==> config.mk <==
export PLATFORM = asap7
export DESIGN_NAME = serial_add_sequencer_flat
export DESIGN_NICKNAME = d
export VERILOG_FILES = /design/src/rtl/serial_add_sequencer_if.sv /design/src/rtl/serial_add_sequencer.sv /design/src/flat_wrapper.sv
export SDC_FILE = /design/constraint.sdc
export NUM_CORES = 1
export LEC_CHECK = 0
export BUFFER_PORTS_ARGS = -buffer_cell BUFx3_ASAP7_75t_R
export CORE_ASPECT_RATIO = 0.8
export CORE_MARGIN = 1.2
export CORE_UTILIZATION = 45
export CORNER = WC
export DETAILED_ROUTE_END_ITERATION = 10
export PLACE_DENSITY = 0.74
export SLEW_MARGIN = 20
export SYNTH_ARGS = -nofsm -noshare
export SYNTH_HDL_FRONTEND = slang
export SYNTH_SLANG_ARGS = --single-unit
==> constraint.sdc <==
# times in ps, capacitances in fF
create_clock -name clk -period 980 [get_ports clk]
set_clock_uncertainty 15 [all_clocks]
set_input_delay 98 -clock clk [delete_from_list [all_inputs] [get_ports clk]]
set_output_delay 98 -clock clk [all_outputs]
set_load 2 [all_outputs]
==> src/rtl/serial_add_sequencer_if.sv <==
// ============================================================================
// Module   : serial_add_sequencer_if
// Brief    : Operand/result handshakes and full-adder cell link for the
//            bit-serial add controller.
// Revision : 1.0
// ============================================================================
`default_nettype none

interface serial_add_sequencer_if #(
   parameter int WIDTH = 8
);
   logic             in_valid;
   logic             in_ready;
   logic [WIDTH-1:0] a_in;
   logic [WIDTH-1:0] b_in;
   logic             cin_in;
   logic             fa_a;
   logic             fa_b;
   logic             fa_cin;
   logic             fa_sum;
   logic             fa_cout;
   logic             out_valid;
   logic             out_ready;
   logic [WIDTH-1:0] sum_out;
   logic             cout_out;
   logic             busy;

   modport slave (
      input  in_valid, a_in, b_in, cin_in, fa_sum, fa_cout, out_ready,
      output in_ready, fa_a, fa_b, fa_cin, out_valid, sum_out, cout_out, busy
   );

   modport master (
      output in_valid, a_in, b_in, cin_in, fa_sum, fa_cout, out_ready,
      input  in_ready, fa_a, fa_b, fa_cin, out_valid, sum_out, cout_out, busy
   );
endinterface

`default_nettype wire

==> src/rtl/serial_add_sequencer.sv <==
// ============================================================================
// Module   : serial_add_sequencer
// Brief    : Steps an external 1-bit full adder LSB first over WIDTH cycles and
//            returns {cout, sum} over a valid/ready handshake.
// Revision : 1.0
// ============================================================================
`default_nettype none

module serial_add_sequencer #(
   parameter int WIDTH = 8
) (
   input  wire logic                clk,
   input  wire logic                rst_n,
   input  wire logic                ena,
   serial_add_sequencer_if.slave    bus
);
   localparam int             CW     = $clog2(WIDTH);
   localparam logic [CW-1:0]  C_LAST = CW'(WIDTH - 1);

   localparam logic [1:0] S_IDLE = 2'd0;
   localparam logic [1:0] S_RUN  = 2'd1;
   localparam logic [1:0] S_DONE = 2'd2;

   logic [1:0]       r_state;
   logic [1:0]       w_next;
   logic [WIDTH-1:0] r_a;
   logic [WIDTH-1:0] r_b;
   logic [WIDTH-1:0] r_sum;
   logic             r_carry;
   logic [CW-1:0]    r_cnt;
   logic [WIDTH-1:0] r_sum_out;
   logic             r_cout_out;
   logic             w_last;
   logic [WIDTH-1:0] w_sum_shift;

   assign w_last      = (r_cnt == C_LAST);
   assign w_sum_shift = {bus.fa_sum, r_sum[WIDTH-1:1]};

   always_ff @(posedge clk) begin
      if (!rst_n) begin
         r_state <= S_IDLE;
      end else if (ena) begin
         r_state <= w_next;
      end
   end

   always_comb begin
      w_next = r_state;
      case (r_state)
         S_IDLE:  if (bus.in_valid)  w_next = S_RUN;
         S_RUN:   if (w_last)        w_next = S_DONE;
         S_DONE:  if (bus.out_ready) w_next = S_IDLE;
         default: w_next = S_IDLE;
      endcase
   end

   // Result registers are loaded only on the final bit so they hold the last
   // answer while the next job is shifting through r_sum.
   always_ff @(posedge clk) begin
      if (!rst_n) begin
         r_a        <= '0;
         r_b        <= '0;
         r_sum      <= '0;
         r_carry    <= 1'b0;
         r_cnt      <= '0;
         r_sum_out  <= '0;
         r_cout_out <= 1'b0;
      end else if (ena) begin
         case (r_state)
            S_IDLE: begin
               if (bus.in_valid) begin
                  r_a     <= bus.a_in;
                  r_b     <= bus.b_in;
                  r_carry <= bus.cin_in;
                  r_cnt   <= '0;
               end
            end
            S_RUN: begin
               r_a     <= r_a >> 1;
               r_b     <= r_b >> 1;
               r_sum   <= w_sum_shift;
               r_carry <= bus.fa_cout;
               r_cnt   <= w_last ? '0 : r_cnt + CW'(1);
               if (w_last) begin
                  r_sum_out  <= w_sum_shift;
                  r_cout_out <= bus.fa_cout;
               end
            end
            default: ;
         endcase
      end
   end

   always_comb begin
      bus.in_ready  = (r_state == S_IDLE) & ena;
      bus.out_valid = (r_state == S_DONE);
      bus.busy      = (r_state != S_IDLE);
      bus.fa_a      = (r_state == S_RUN) & r_a[0];
      bus.fa_b      = (r_state == S_RUN) & r_b[0];
      bus.fa_cin    = (r_state == S_RUN) & r_carry;
      bus.sum_out   = r_sum_out;
      bus.cout_out  = r_cout_out;
   end
endmodule

`default_nettype wire

==> src/flat_wrapper.sv <==
// flat-port wrapper written by rule: the top's interface ports become plain ports
module serial_add_sequencer_flat 
#(
   parameter int WIDTH = 8
)
  (clk, rst_n, ena, bus_in_valid, bus_a_in, bus_b_in, bus_cin_in, bus_fa_sum, bus_fa_cout, bus_out_ready, bus_in_ready, bus_fa_a, bus_fa_b, bus_fa_cin, bus_out_valid, bus_sum_out, bus_cout_out, bus_busy);
  serial_add_sequencer_if #(.WIDTH(WIDTH)) bus_i ();
  input  wire logic clk;
  input  wire logic rst_n;
  input  wire logic ena;
  input wire logic [$bits(bus_i.in_valid)-1:0] bus_in_valid;
  input wire logic [$bits(bus_i.a_in)-1:0] bus_a_in;
  input wire logic [$bits(bus_i.b_in)-1:0] bus_b_in;
  input wire logic [$bits(bus_i.cin_in)-1:0] bus_cin_in;
  input wire logic [$bits(bus_i.fa_sum)-1:0] bus_fa_sum;
  input wire logic [$bits(bus_i.fa_cout)-1:0] bus_fa_cout;
  input wire logic [$bits(bus_i.out_ready)-1:0] bus_out_ready;
  output wire logic [$bits(bus_i.in_ready)-1:0] bus_in_ready;
  output wire logic [$bits(bus_i.fa_a)-1:0] bus_fa_a;
  output wire logic [$bits(bus_i.fa_b)-1:0] bus_fa_b;
  output wire logic [$bits(bus_i.fa_cin)-1:0] bus_fa_cin;
  output wire logic [$bits(bus_i.out_valid)-1:0] bus_out_valid;
  output wire logic [$bits(bus_i.sum_out)-1:0] bus_sum_out;
  output wire logic [$bits(bus_i.cout_out)-1:0] bus_cout_out;
  output wire logic [$bits(bus_i.busy)-1:0] bus_busy;
  assign bus_i.in_valid = bus_in_valid;
  assign bus_i.a_in = bus_a_in;
  assign bus_i.b_in = bus_b_in;
  assign bus_i.cin_in = bus_cin_in;
  assign bus_i.fa_sum = bus_fa_sum;
  assign bus_i.fa_cout = bus_fa_cout;
  assign bus_i.out_ready = bus_out_ready;
  assign bus_in_ready = bus_i.in_ready;
  assign bus_fa_a = bus_i.fa_a;
  assign bus_fa_b = bus_i.fa_b;
  assign bus_fa_cin = bus_i.fa_cin;
  assign bus_out_valid = bus_i.out_valid;
  assign bus_sum_out = bus_i.sum_out;
  assign bus_cout_out = bus_i.cout_out;
  assign bus_busy = bus_i.busy;
  serial_add_sequencer #(.WIDTH(WIDTH)) u_core (.clk(clk), .rst_n(rst_n), .ena(ena), .bus(bus_i));
endmodule
==> results by group, run 1 <==
Global route
  • Number of global-route vias before repair: 1640
  • First-pass GRT wire length: 707 µm
  • Total global routing overflow: 0
  • Largest net degree at the start of global routing: 40
  • GRT Overall Usage: 0.0502

Logic synthesis
  • Number of synthesized register bits: 38
  • Post-synth cell types: 27
  • Share of the yosys chip area belonging to registers: 0.372
  • Yosys warnings: 1
  • Post-synthesis adder-cell area fraction: 0
  • Post-Synthesis Cell Area: 29.8 µm²
  • Cells after Synth: 231
  • Yosys top cell by area: DFFHQNx1
  • Post-synthesis compound-gate area fraction: 0.227
  • Top cell type's share of synthesized area: 0.372
  • Largest cells by area after synthesis: DFFHQNx1 (37%), OA211x2 (12%), NAND2x1 (7.3%)
  • XOR/XNOR Fraction of Synth Area: 0
  • Synth Net Count: 255
  • Largest family of logic cells by synthesized area: compound AO/OA/AOI/OAI gates
  • Syn avg cell area: 0.129 µm²
  • Simple-Gate Fraction of Synth Area: 0.201

CTS
  • CTS Buffer Depth: 2
  • Post-CTS Setup Inserts: 0
  • Root Driver: BUFx2
  • Hold Buf Count CTS: 0
  • CTS clk-pin slew, worst paths: 53 ps
  • Cts bufs inserted: 5
  • CTS Sinks: 38
  • H-tree Lvls: 2
  • Clk Latency, worst-skew pair: 78 ps
  • PostCTS Resize Cnt: 0
  • CTS tree: done

Place
  • RePlAce Congestion: 0.506
  • HPWL Detailed: 327 µm
  • Dpl cell area: 30.0 µm²
  • DP Worst Slack: 380 ps
  • # port buffers: 38

Timing
  • Fin Setup TNS: 0 ps
  • Final setup violation count: 0
  • Final worst setup slack: 288 ps
  • Max Slew Vio Count: 0
  • Slew HR: 0.435
  • Fin. Hold Viols: 0
  • Achievable Freq: 1.45 GHz
  • Fin crit period: 692 ps
  • Unrepaired setup endpoints after global routing: no
  • Post-route clock period utilization: 0.706
  • Worst Tran Pin Value: 181 ps

Floorplanning
  • Initial core utilization: 0.470
  • Die Y: 9.68 µm
  • Width of the die: 11.5 µm
  • IO Pins: 39
  • Die area: 111 µm²
  • Core footprint: 63.3 µm²
  • Site Rows: 26

Routing
  • Final WL: 436 µm
  • TritonRoute pass-1 iters: 4
  • DR vias/cell: 6.17
  • Drt drc: 0
  • DR iter-0 viols: 98
  • Via count of the routed design: 1765
  • Antenna-violating nets left: 0
  • Routed wire per std cell: 1.52 µm

Critical path
  • Worst path required time: 867 ps
  • Setup crit start: u_core.r_state[0]
  • CP Max Fanout: 20
  • Critical Path Sink Type: output port
  • CP Launch Type: flip-flop
  • R2R depth: 5
  • WP data arrival: 579 ps
  • Crit Path Category: flip-flop to output port
  • R2R setup slack: 429 ps
  • Worst r2r src: u_core.r_state[0]
  • CP endpoint: bus_fa_a
  • Reg2Reg Capture Point: u_core.r_b[5]

Pwr
  • Combinational share of power: 0.183
  • Net switching power: 0.0192 mW
  • P_int: 0.0556 mW
  • Pleak: 386 nW
  • Switch share: 0.255
  • Power share of the clock group: 0.277
  • VDD IR-drop max: 0.616 mV
  • Overall Power: 0.0752 mW
  • Power Density: 2450 nW/µm²
  • Share of power burned in registers: 0.541

Layout
  • Area occupied by multi-input gates: 12.8 µm²
  • Filler instances: 331
  • Diode count: 0
  • Ratio of cells with drive above 1 in the final layout: 0.462
  • Finished Cell Area: 30.7 µm²
  • P&R area growth vs syn: 3.18%
  • Nets@finish: 257
  • Register area: 11.1 µm²

Min path
  • HP Start: bus_fa_cout
  • Tightest Hold Check Type: input pin to flip-flop
  • Worst hold stages: 2

Status
  • Status: completed

Run
  • Max_cap viols: 0
-- cell type report --
cell class,count,share of cell area
Clock buffer,8,0.0247
Inverter,22,0.0318
Multi-Input combinational cell,125,0.415
Sequential cell,38,0.361
Tap cell,52,0.0494
Timing Repair Buffer,41,0.118
-- power by group through the flow --
| stage | Clock [mW] | Combinational (mW) | Sequential (mW) |
|---|---|---|---|
| after CTS | 0.0212 | 0.0138 | 0.0407 |
| after global routing | 0.0223 | 0.0146 | 0.0408 |
| after detailed placement | 0 | 0.0138 | 0.0423 |
| after floorplan | 0 | 0.0150 | 0.0418 |
| final | 0.0208 | 0.0137 | 0.0407 |
| after global placement | 0 | 0.0137 | 0.0422 |
-- placed cells by master, fill, tap and decap left out, types with 2 or more instances in the layout --
cell type  instances
AND2x2            16
OAI21x1           14
AND4x2             2
AOI21x1            3
OA21x2             5
OA211x2           31
AO21x1             2
NAND2x1           25
NOR2x1             6
BUFx2              7
BUFx3             39
DFFHQNx1          38
OR3x1              9
AND3x1             3
AO32x1             2
INVx1             21
-- registers in the layout, indices dropped and copies added (netlist names) --
register             cells
u_core.r_b               8
u_core.r_carry           1
u_core.bus.cout_out      1
u_core.bus.sum_out       8
u_core.r_state           2
u_core.r_sum             7
u_core.r_cnt             3
u_core.r_a               8
-- layer usage --
| layer | wire length, µm | up-vias | track usage |
|---|---|---|---|
| M1 | - | 743 | - |
| M5 | 26 | 0 | 0.0266 |
| M6 | 0 | 0 | 0 |
| M4 | 35 | 29 | 0.0201 |
| M7 | 0 | - | 0 |
| M2 | 191 | 911 | 0.117 |
| M3 | 183 | 82 | 0.0831 |
-- worst min-delay path by stage --
stage	to	slack, ps
floorplan	u_core.r_cnt[2]	70
global placement	u_core.r_cnt[2]	72
detailed placement	u_core.r_cnt[2]	74
CTS	u_core.bus.cout_out	45
global route	u_core.bus.cout_out	39
finish	u_core.bus.cout_out	46
-- per-stage QoR --
| stage | hold WS [ps] | std cells | utilization |
|---|---|---|---|
| 6_report | 46.1 | 286 | 0.485 |
| 5_1_grt | 39.0 | 286 | 0.485 |
| 4_1_cts | 44.9 | 286 | 0.485 |
| 3_5_place_dp | 74.0 | 278 | 0.473 |
| 3_3_place_gp | 72.3 | 276 | 0.470 |
| 2_1_floorplan | 70.5 | 231 | - |
-- worst max-delay path: stages, from the launching register on --
cell      delay, ps
DFFHQNx1        162
INVx2            56
NAND2x1          98
BUFx2           110
NOR2x1           35
BUFx3            37
-- cells by family after synthesis --
kind of cell,after synthesis
buf+inv,68
simple gates,66
flops,38
compound gates,59
-- synthesized netlist by cell type --
| library cell | number |
|---|---|
| BUFx2 | 22 |
| AO21x2 | 1 |
| AND4x2 | 2 |
| NOR2x1 | 6 |
| NAND2x1 | 25 |
| AND3x1 | 3 |
| OR3x2 | 1 |
| INVx2 | 1 |
| NAND2x2 | 1 |
| AND4x1 | 1 |
| AO32x1 | 2 |
| OR3x1 | 9 |
| OAI21x1 | 14 |
| OR2x2 | 1 |
| INVx1 | 21 |
| BUFx4f | 1 |
| OA211x2 | 31 |
| BUFx3 | 8 |
| AO21x1 | 2 |
| AND2x2 | 16 |
| BUFx12f | 3 |
| AOI21x1 | 3 |
| OAI22x1 | 1 |
| DFFHQNx1 | 38 |
| BUFx6f | 12 |
| OA21x2 | 5 |
| NOR3x1 | 1 |
(Power assumes the default switching activity.)
==> inputs of run 2 (changes only) <==
==> constraint.sdc (replaced) <==
# times in ps, capacitances in fF
create_clock -name clk -period 710 [get_ports clk]
set_clock_uncertainty 15 [all_clocks]
set_input_delay 71 -clock clk [delete_from_list [all_inputs] [get_ports clk]]
set_output_delay 71 -clock clk [all_outputs]
set_load 2 [all_outputs]
==> run 2 against run 1 <==
- critical endpoint unchanged
- global-route usage decreased by 0.18 points
- sequential cell count unchanged
- worst setup slack got worse by 180 ps
- critical path type unchanged
- wire length decreased by 1.4%
==> results by group, run 2 (synthesis gave the netlist of run 1 again) <==
CTS
  • Cts bufs inserted: 5
  • CTS clk-pin slew, worst paths: 51 ps
  • Post-CTS Setup Inserts: 0
  • CTS Buffer Depth: 2
  • CTS Sinks: 38
  • Hold Buf Count CTS: 0
  • Clk Latency, worst-skew pair: 79 ps
  • CTS tree: done
  • H-tree Lvls: 2
  • Root Driver: BUFx2
  • PostCTS Resize Cnt: 0

Layout
  • Filler instances: 329
  • Diode count: 0
  • P&R area growth vs syn: 3.23%
  • Ratio of cells with drive above 1 in the final layout: 0.462
  • Commonest non-fill, non-tap cell in the layout: BUFx3
  • Most frequent cells in the layout: BUFx3 (39), DFFHQNx1 (38), OA211x2 (31), NAND2x1 (25), INVx1 (21)
  • Nets@finish: 257

Floorplanning
  • Die area: 111 µm²
  • Core footprint: 63.3 µm²
  • Width of the die: 11.5 µm
  • Initial core utilization: 0.470
  • IO Pins: 39
  • Site Rows: 26
  • Die Y: 9.68 µm

Routing
  • TritonRoute pass-1 iters: 2
  • DR vias/cell: 6.02
  • DR iter-0 viols: 78
  • Via count of the routed design: 1721
  • Routed wire per std cell: 1.50 µm
  • Antenna-violating nets left: 0
  • Final WL: 430 µm
  • Drt drc: 0

Pwr
  • Power Density: 3370 nW/µm²
  • Pleak: 386 nW
  • VDD IR-drop max: 1.00 mV

Global route
  • First-pass GRT wire length: 689 µm
  • Total global routing overflow: 0
  • Largest net degree at the start of global routing: 40
  • Number of global-route vias before repair: 1581
  • GRT Overall Usage: 0.0484

Critical path
  • Crit path top cell by count: BUFx3
  • WP data arrival: 514 ps
  • CP Max Fanout: 29
  • Crit Path Category: flip-flop to output port
  • Critical Path Sink Type: output port
  • Worst path required time: 624 ps
  • CP Launch Type: flip-flop
  • Crit path largest cell delay: 161 ps
  • Worst path cell trace: INVx2, NAND2x1, BUFx3, NOR2x1, BUFx3
  • Slowest cell on crit path: DFFHQNx1

Timing
  • Fin Setup TNS: 0 ps
  • Final worst setup slack: 110 ps
  • Post-route clock period utilization: 0.845
  • Worst Hold Slack: 22.2 ps
  • Worst Tran Pin Value: 179 ps
  • Fin crit period: 600 ps
  • Achievable Freq: 1.67 GHz
  • Fin. Hold Viols: 0
  • Unrepaired setup endpoints after global routing: no
  • Max Slew Vio Count: 0
  • Slew HR: 0.440
  • Final setup violation count: 0

Min path
  • Tightest Hold Check Type: input pin to flip-flop

Place
  • # port buffers: 38
  • HPWL Detailed: 314 µm
  • RePlAce Congestion: 0.497
  • DP Worst Slack: 207 ps

Run
  • Max_cap viols: 0

Status
  • Status: completed
==> run 2: cell types whose count changed in the layout (fill, tap and decap cells not counted) <==
cell	before	now
BUFx4f	1	3
BUFx6f	1	0
BUFx2	7	6
==> run 2: area by class of cell <==
cell class                      instances  area [µm²]  area share
Timing Repair Buffer                   41        3.65       0.119
Sequential cell                        38        11.1       0.361
Tap cell                               52        1.52      0.0493
Inverter                               22       0.977      0.0318
Multi-Input combinational cell        125        12.8       0.415
Clock buffer                            8       0.758      0.0247
==> run 2: final timing paths <==
| check | cells after the start | slack, ps | to | startpoint |
|---|---|---|---|---|
| setup / recovery | 5 | 110 | bus_fa_a | u_core.r_state[0] |
| hold / removal | 2 | 22 | u_core.bus.cout_out | bus_fa_cout |
| setup reg to reg | 5 | 216 | u_core.r_a[1] | u_core.r_state[0] |
| hold reg to reg | 1 | 72 | u_core.r_cnt[2] | u_core.r_cnt[2] |
==> run 2: routing by layer <==
layer,up-vias,wire [µm],global-route usage
M6,0,0,0
M7,-,0,0
M3,86,171,0.0782
M4,27,32,0.0204
M2,865,202,0.115
M5,0,23,0.0243
M1,743,-,-
==> run 2: per-stage QoR <==
| stage | power, mW | cell area [µm²] | utilization | std cells |
|---|---|---|---|---|
| after floorplan | 0.0783 | 29.8 | - | 231 |
| after global placement | 0.0771 | 29.7 | 0.470 | 276 |
| after detailed placement | 0.0772 | 30.0 | 0.474 | 278 |
| after CTS | 0.104 | 30.7 | 0.485 | 286 |
| after global routing | 0.107 | 30.7 | 0.485 | 286 |
| final | 0.104 | 30.7 | 0.485 | 286 |
==> run 2: worst max-delay path, delay by kind of cell (launching register included) <==
family / cells / cell delay [ps]
buffers and inverters: 3 / 185
and+or+nand+nor: 2 / 83
DFF: 1 / 161
==> run 2: where the power goes <==
part           switching, mW  leakage [nW]  internal, mW  total [mW]
clock                 0.0154          11.8        0.0133      0.0287
sequential           0.00260           101        0.0534      0.0561
combinational        0.00854           274        0.0101      0.0189
total                 0.0265           386        0.0768       0.104
==> inputs of run 3 (changes only) <==
--- a/config.mk
+++ b/config.mk
@@ -11,7 +11,7 @@
 export CORE_UTILIZATION = 45
 export CORNER = WC
 export DETAILED_ROUTE_END_ITERATION = 10
-export PLACE_DENSITY = 0.74
+export PLACE_DENSITY = 0.76
 export SLEW_MARGIN = 20
 export SYNTH_ARGS = -nofsm -noshare
 export SYNTH_HDL_FRONTEND = slang
==> constraint.sdc (replaced) <==
# times in ps, capacitances in fF
create_clock -name clk -period 529 [get_ports clk]
set_clock_uncertainty 15 [all_clocks]
set_input_delay 52.9 -clock clk [delete_from_list [all_inputs] [get_ports clk]]
set_output_delay 52.9 -clock clk [all_outputs]
set_load 2 [all_outputs]
==> run 3 against run 2 <==
- global-route usage rose by 0.17 points
- die area did not move
- worst setup slack got worse by 78 ps
- power rose by 29%
- non-clock buffer count rose by 4
- combinational power rose by 39%
- critical path type unchanged
- critical endpoint unchanged
==> results by group, run 3 (synthesis gave the netlist of run 1 again) <==
CTS
  • Clk Latency, worst-skew pair: 80 ps
  • CTS Buffer Depth: 2
  • H-tree Lvls: 2
  • PostCTS Resize Cnt: 0
  • CTS clk-pin slew, worst paths: 53 ps
  • Root Driver: BUFx2
  • Post-CTS Setup Inserts: 0
  • CTS tree: done
  • CTS Sinks: 38
  • Hold Buf Count CTS: 1
  • Cts bufs inserted: 5

Routing
  • DR iter-0 viols: 100
  • TritonRoute pass-1 iters: 3
  • Drt drc: 0
  • Routed wire per std cell: 1.53 µm
  • DR vias/cell: 6.14
  • Final WL: 444 µm
  • Antenna-violating nets left: 0
  • Via count of the routed design: 1782

Critical path
  • Critical Path Sink Type: output port
  • CP Max Fanout: 32
  • Worst path required time: 461 ps
  • Crit Path Category: flip-flop to output port
  • WP data arrival: 429 ps
  • CP Launch Type: flip-flop

Place
  • Dpl cells: 280
  • # port buffers: 38
  • HPWL Detailed: 313 µm
  • RePlAce Congestion: 0.504

Floorplanning
  • Width of the die: 11.5 µm
  • Die Y: 9.68 µm
  • IO Pins: 39
  • Die area: 111 µm²
  • Core footprint: 63.3 µm²
  • Initial core utilization: 0.470
  • Site Rows: 26

Global route
  • First-pass GRT wire length: 715 µm
  • GRT Overall Usage: 0.0501
  • M3 Usage GRT: 0.0857
  • M2 Usage GRT: 0.113
  • Total global routing overflow: 0
  • Largest net degree at the start of global routing: 40
  • M4 global-route usage: 0.0215
  • Top Usage Layer GRT: M2
  • Number of global-route vias before repair: 1680

Layout
  • Area occupied by multi-input gates: 12.8 µm²
  • Nets@finish: 261
  • Ratio of cells with drive above 1 in the final layout: 0.471
  • Filler instances: 333
  • Register area: 11.1 µm²
  • Most frequent cells in the layout: BUFx3 (39), DFFHQNx1 (38), OA211x2 (31), NAND2x1 (25), INVx1 (21)
  • Finished Core Util: 0.488
  • Commonest non-fill, non-tap cell in the layout: BUFx3
  • Diode count: 0
  • P&R area growth vs syn: 3.72%
  • Finished Layout Cells: 290

Pwr
  • Pleak: 388 nW
  • VDD IR-drop max: 0.969 mV
  • Net switching power: 0.0366 mW
  • Combinational share of power: 0.197
  • Overall Power: 0.134 mW
  • Power Density: 4320 nW/µm²
  • Power share of the clock group: 0.244
  • P_int: 0.0966 mW
  • Switch share: 0.274
  • Share of power burned in registers: 0.560

Timing
  • Achievable Freq: 2.01 GHz
  • Max Slew Vio Count: 0
  • Post-route clock period utilization: 0.939
  • Final setup violation count: 0
  • Unrepaired setup endpoints after global routing: no
  • Fin crit period: 497 ps
  • Fin Setup TNS: 0 ps
  • Worst Tran Pin Value: 168 ps
  • Slew HR: 0.474
  • Fin. Hold Viols: 0

Status
  • Status: completed

Min path
  • Tightest Hold Check Type: input pin to flip-flop

Run
  • Max_cap viols: 0
run 3: cell types whose count changed in the layout (fill, tap and decap cells not counted), sizes merged:
cell | before | now
INV | 22 | 23
BUF | 49 | 52
run 3: final cells by class:
| cell class | count | area share |
|---|---|---|
| multi-input combinational | 125 | 0.413 |
| clock inverter | 1 | 0.00236 |
| timing repair buffer | 45 | 0.128 |
| sequential | 38 | 0.359 |
| inverter | 22 | 0.0316 |
| tap | 52 | 0.0491 |
| clock buffer | 7 | 0.0165 |
run 3: path summary, 6_finish.rpt:
check                          from         endpoint  slack, ps  depth (start not counted)
setup reg to reg  u_core.r_state[1]    u_core.r_a[0]        125                          5
hold / removal          bus_a_in[7]    u_core.r_a[7]         11                          3
setup / recovery  u_core.r_state[1]         bus_fa_a         32                          5
hold reg to reg     u_core.r_cnt[2]  u_core.r_cnt[2]         73                          1
run 3: per-layer routing:
metal | wire length, µm | part of all wire
M6 | 0 | 0
M5 | 26 | 0.059
M4 | 32 | 0.072
M2 | 194 | 0.44
M3 | 190 | 0.43
M7 | 0 | 0
run 3: worst max-delay path, cell delays in order, from the launching register on:
cell and delay (ps):
DFFHQNx1 100, BUFx2 59, NAND2x1 27, BUFx3 80, NOR2x1 37, BUFx3 38
run 3: power by group through the flow:
| stage | clock network, mW | logic [mW] | registers, mW |
|---|---|---|---|
| final | 0.0326 | 0.0263 | 0.0747 |
| after global routing | 0.0353 | 0.0277 | 0.0750 |
| after CTS | 0.0330 | 0.0263 | 0.0747 |
| after detailed placement | 0 | 0.0261 | 0.0776 |
| after global placement | 0 | 0.0259 | 0.0776 |
| after floorplan | 0 | 0.0276 | 0.0774 |
run 3: per-stage QoR:
stage                     hold slack (ps)  worst slack, ps  instance area, µm²
final                                11.2             32.1                30.9
after CTS                            2.33             33.2                30.8
after global placement               73.7              134                29.9
after floorplan                      62.8              139                29.8
after global routing                 3.87             10.2                30.9
after detailed placement             74.6              131                30.2
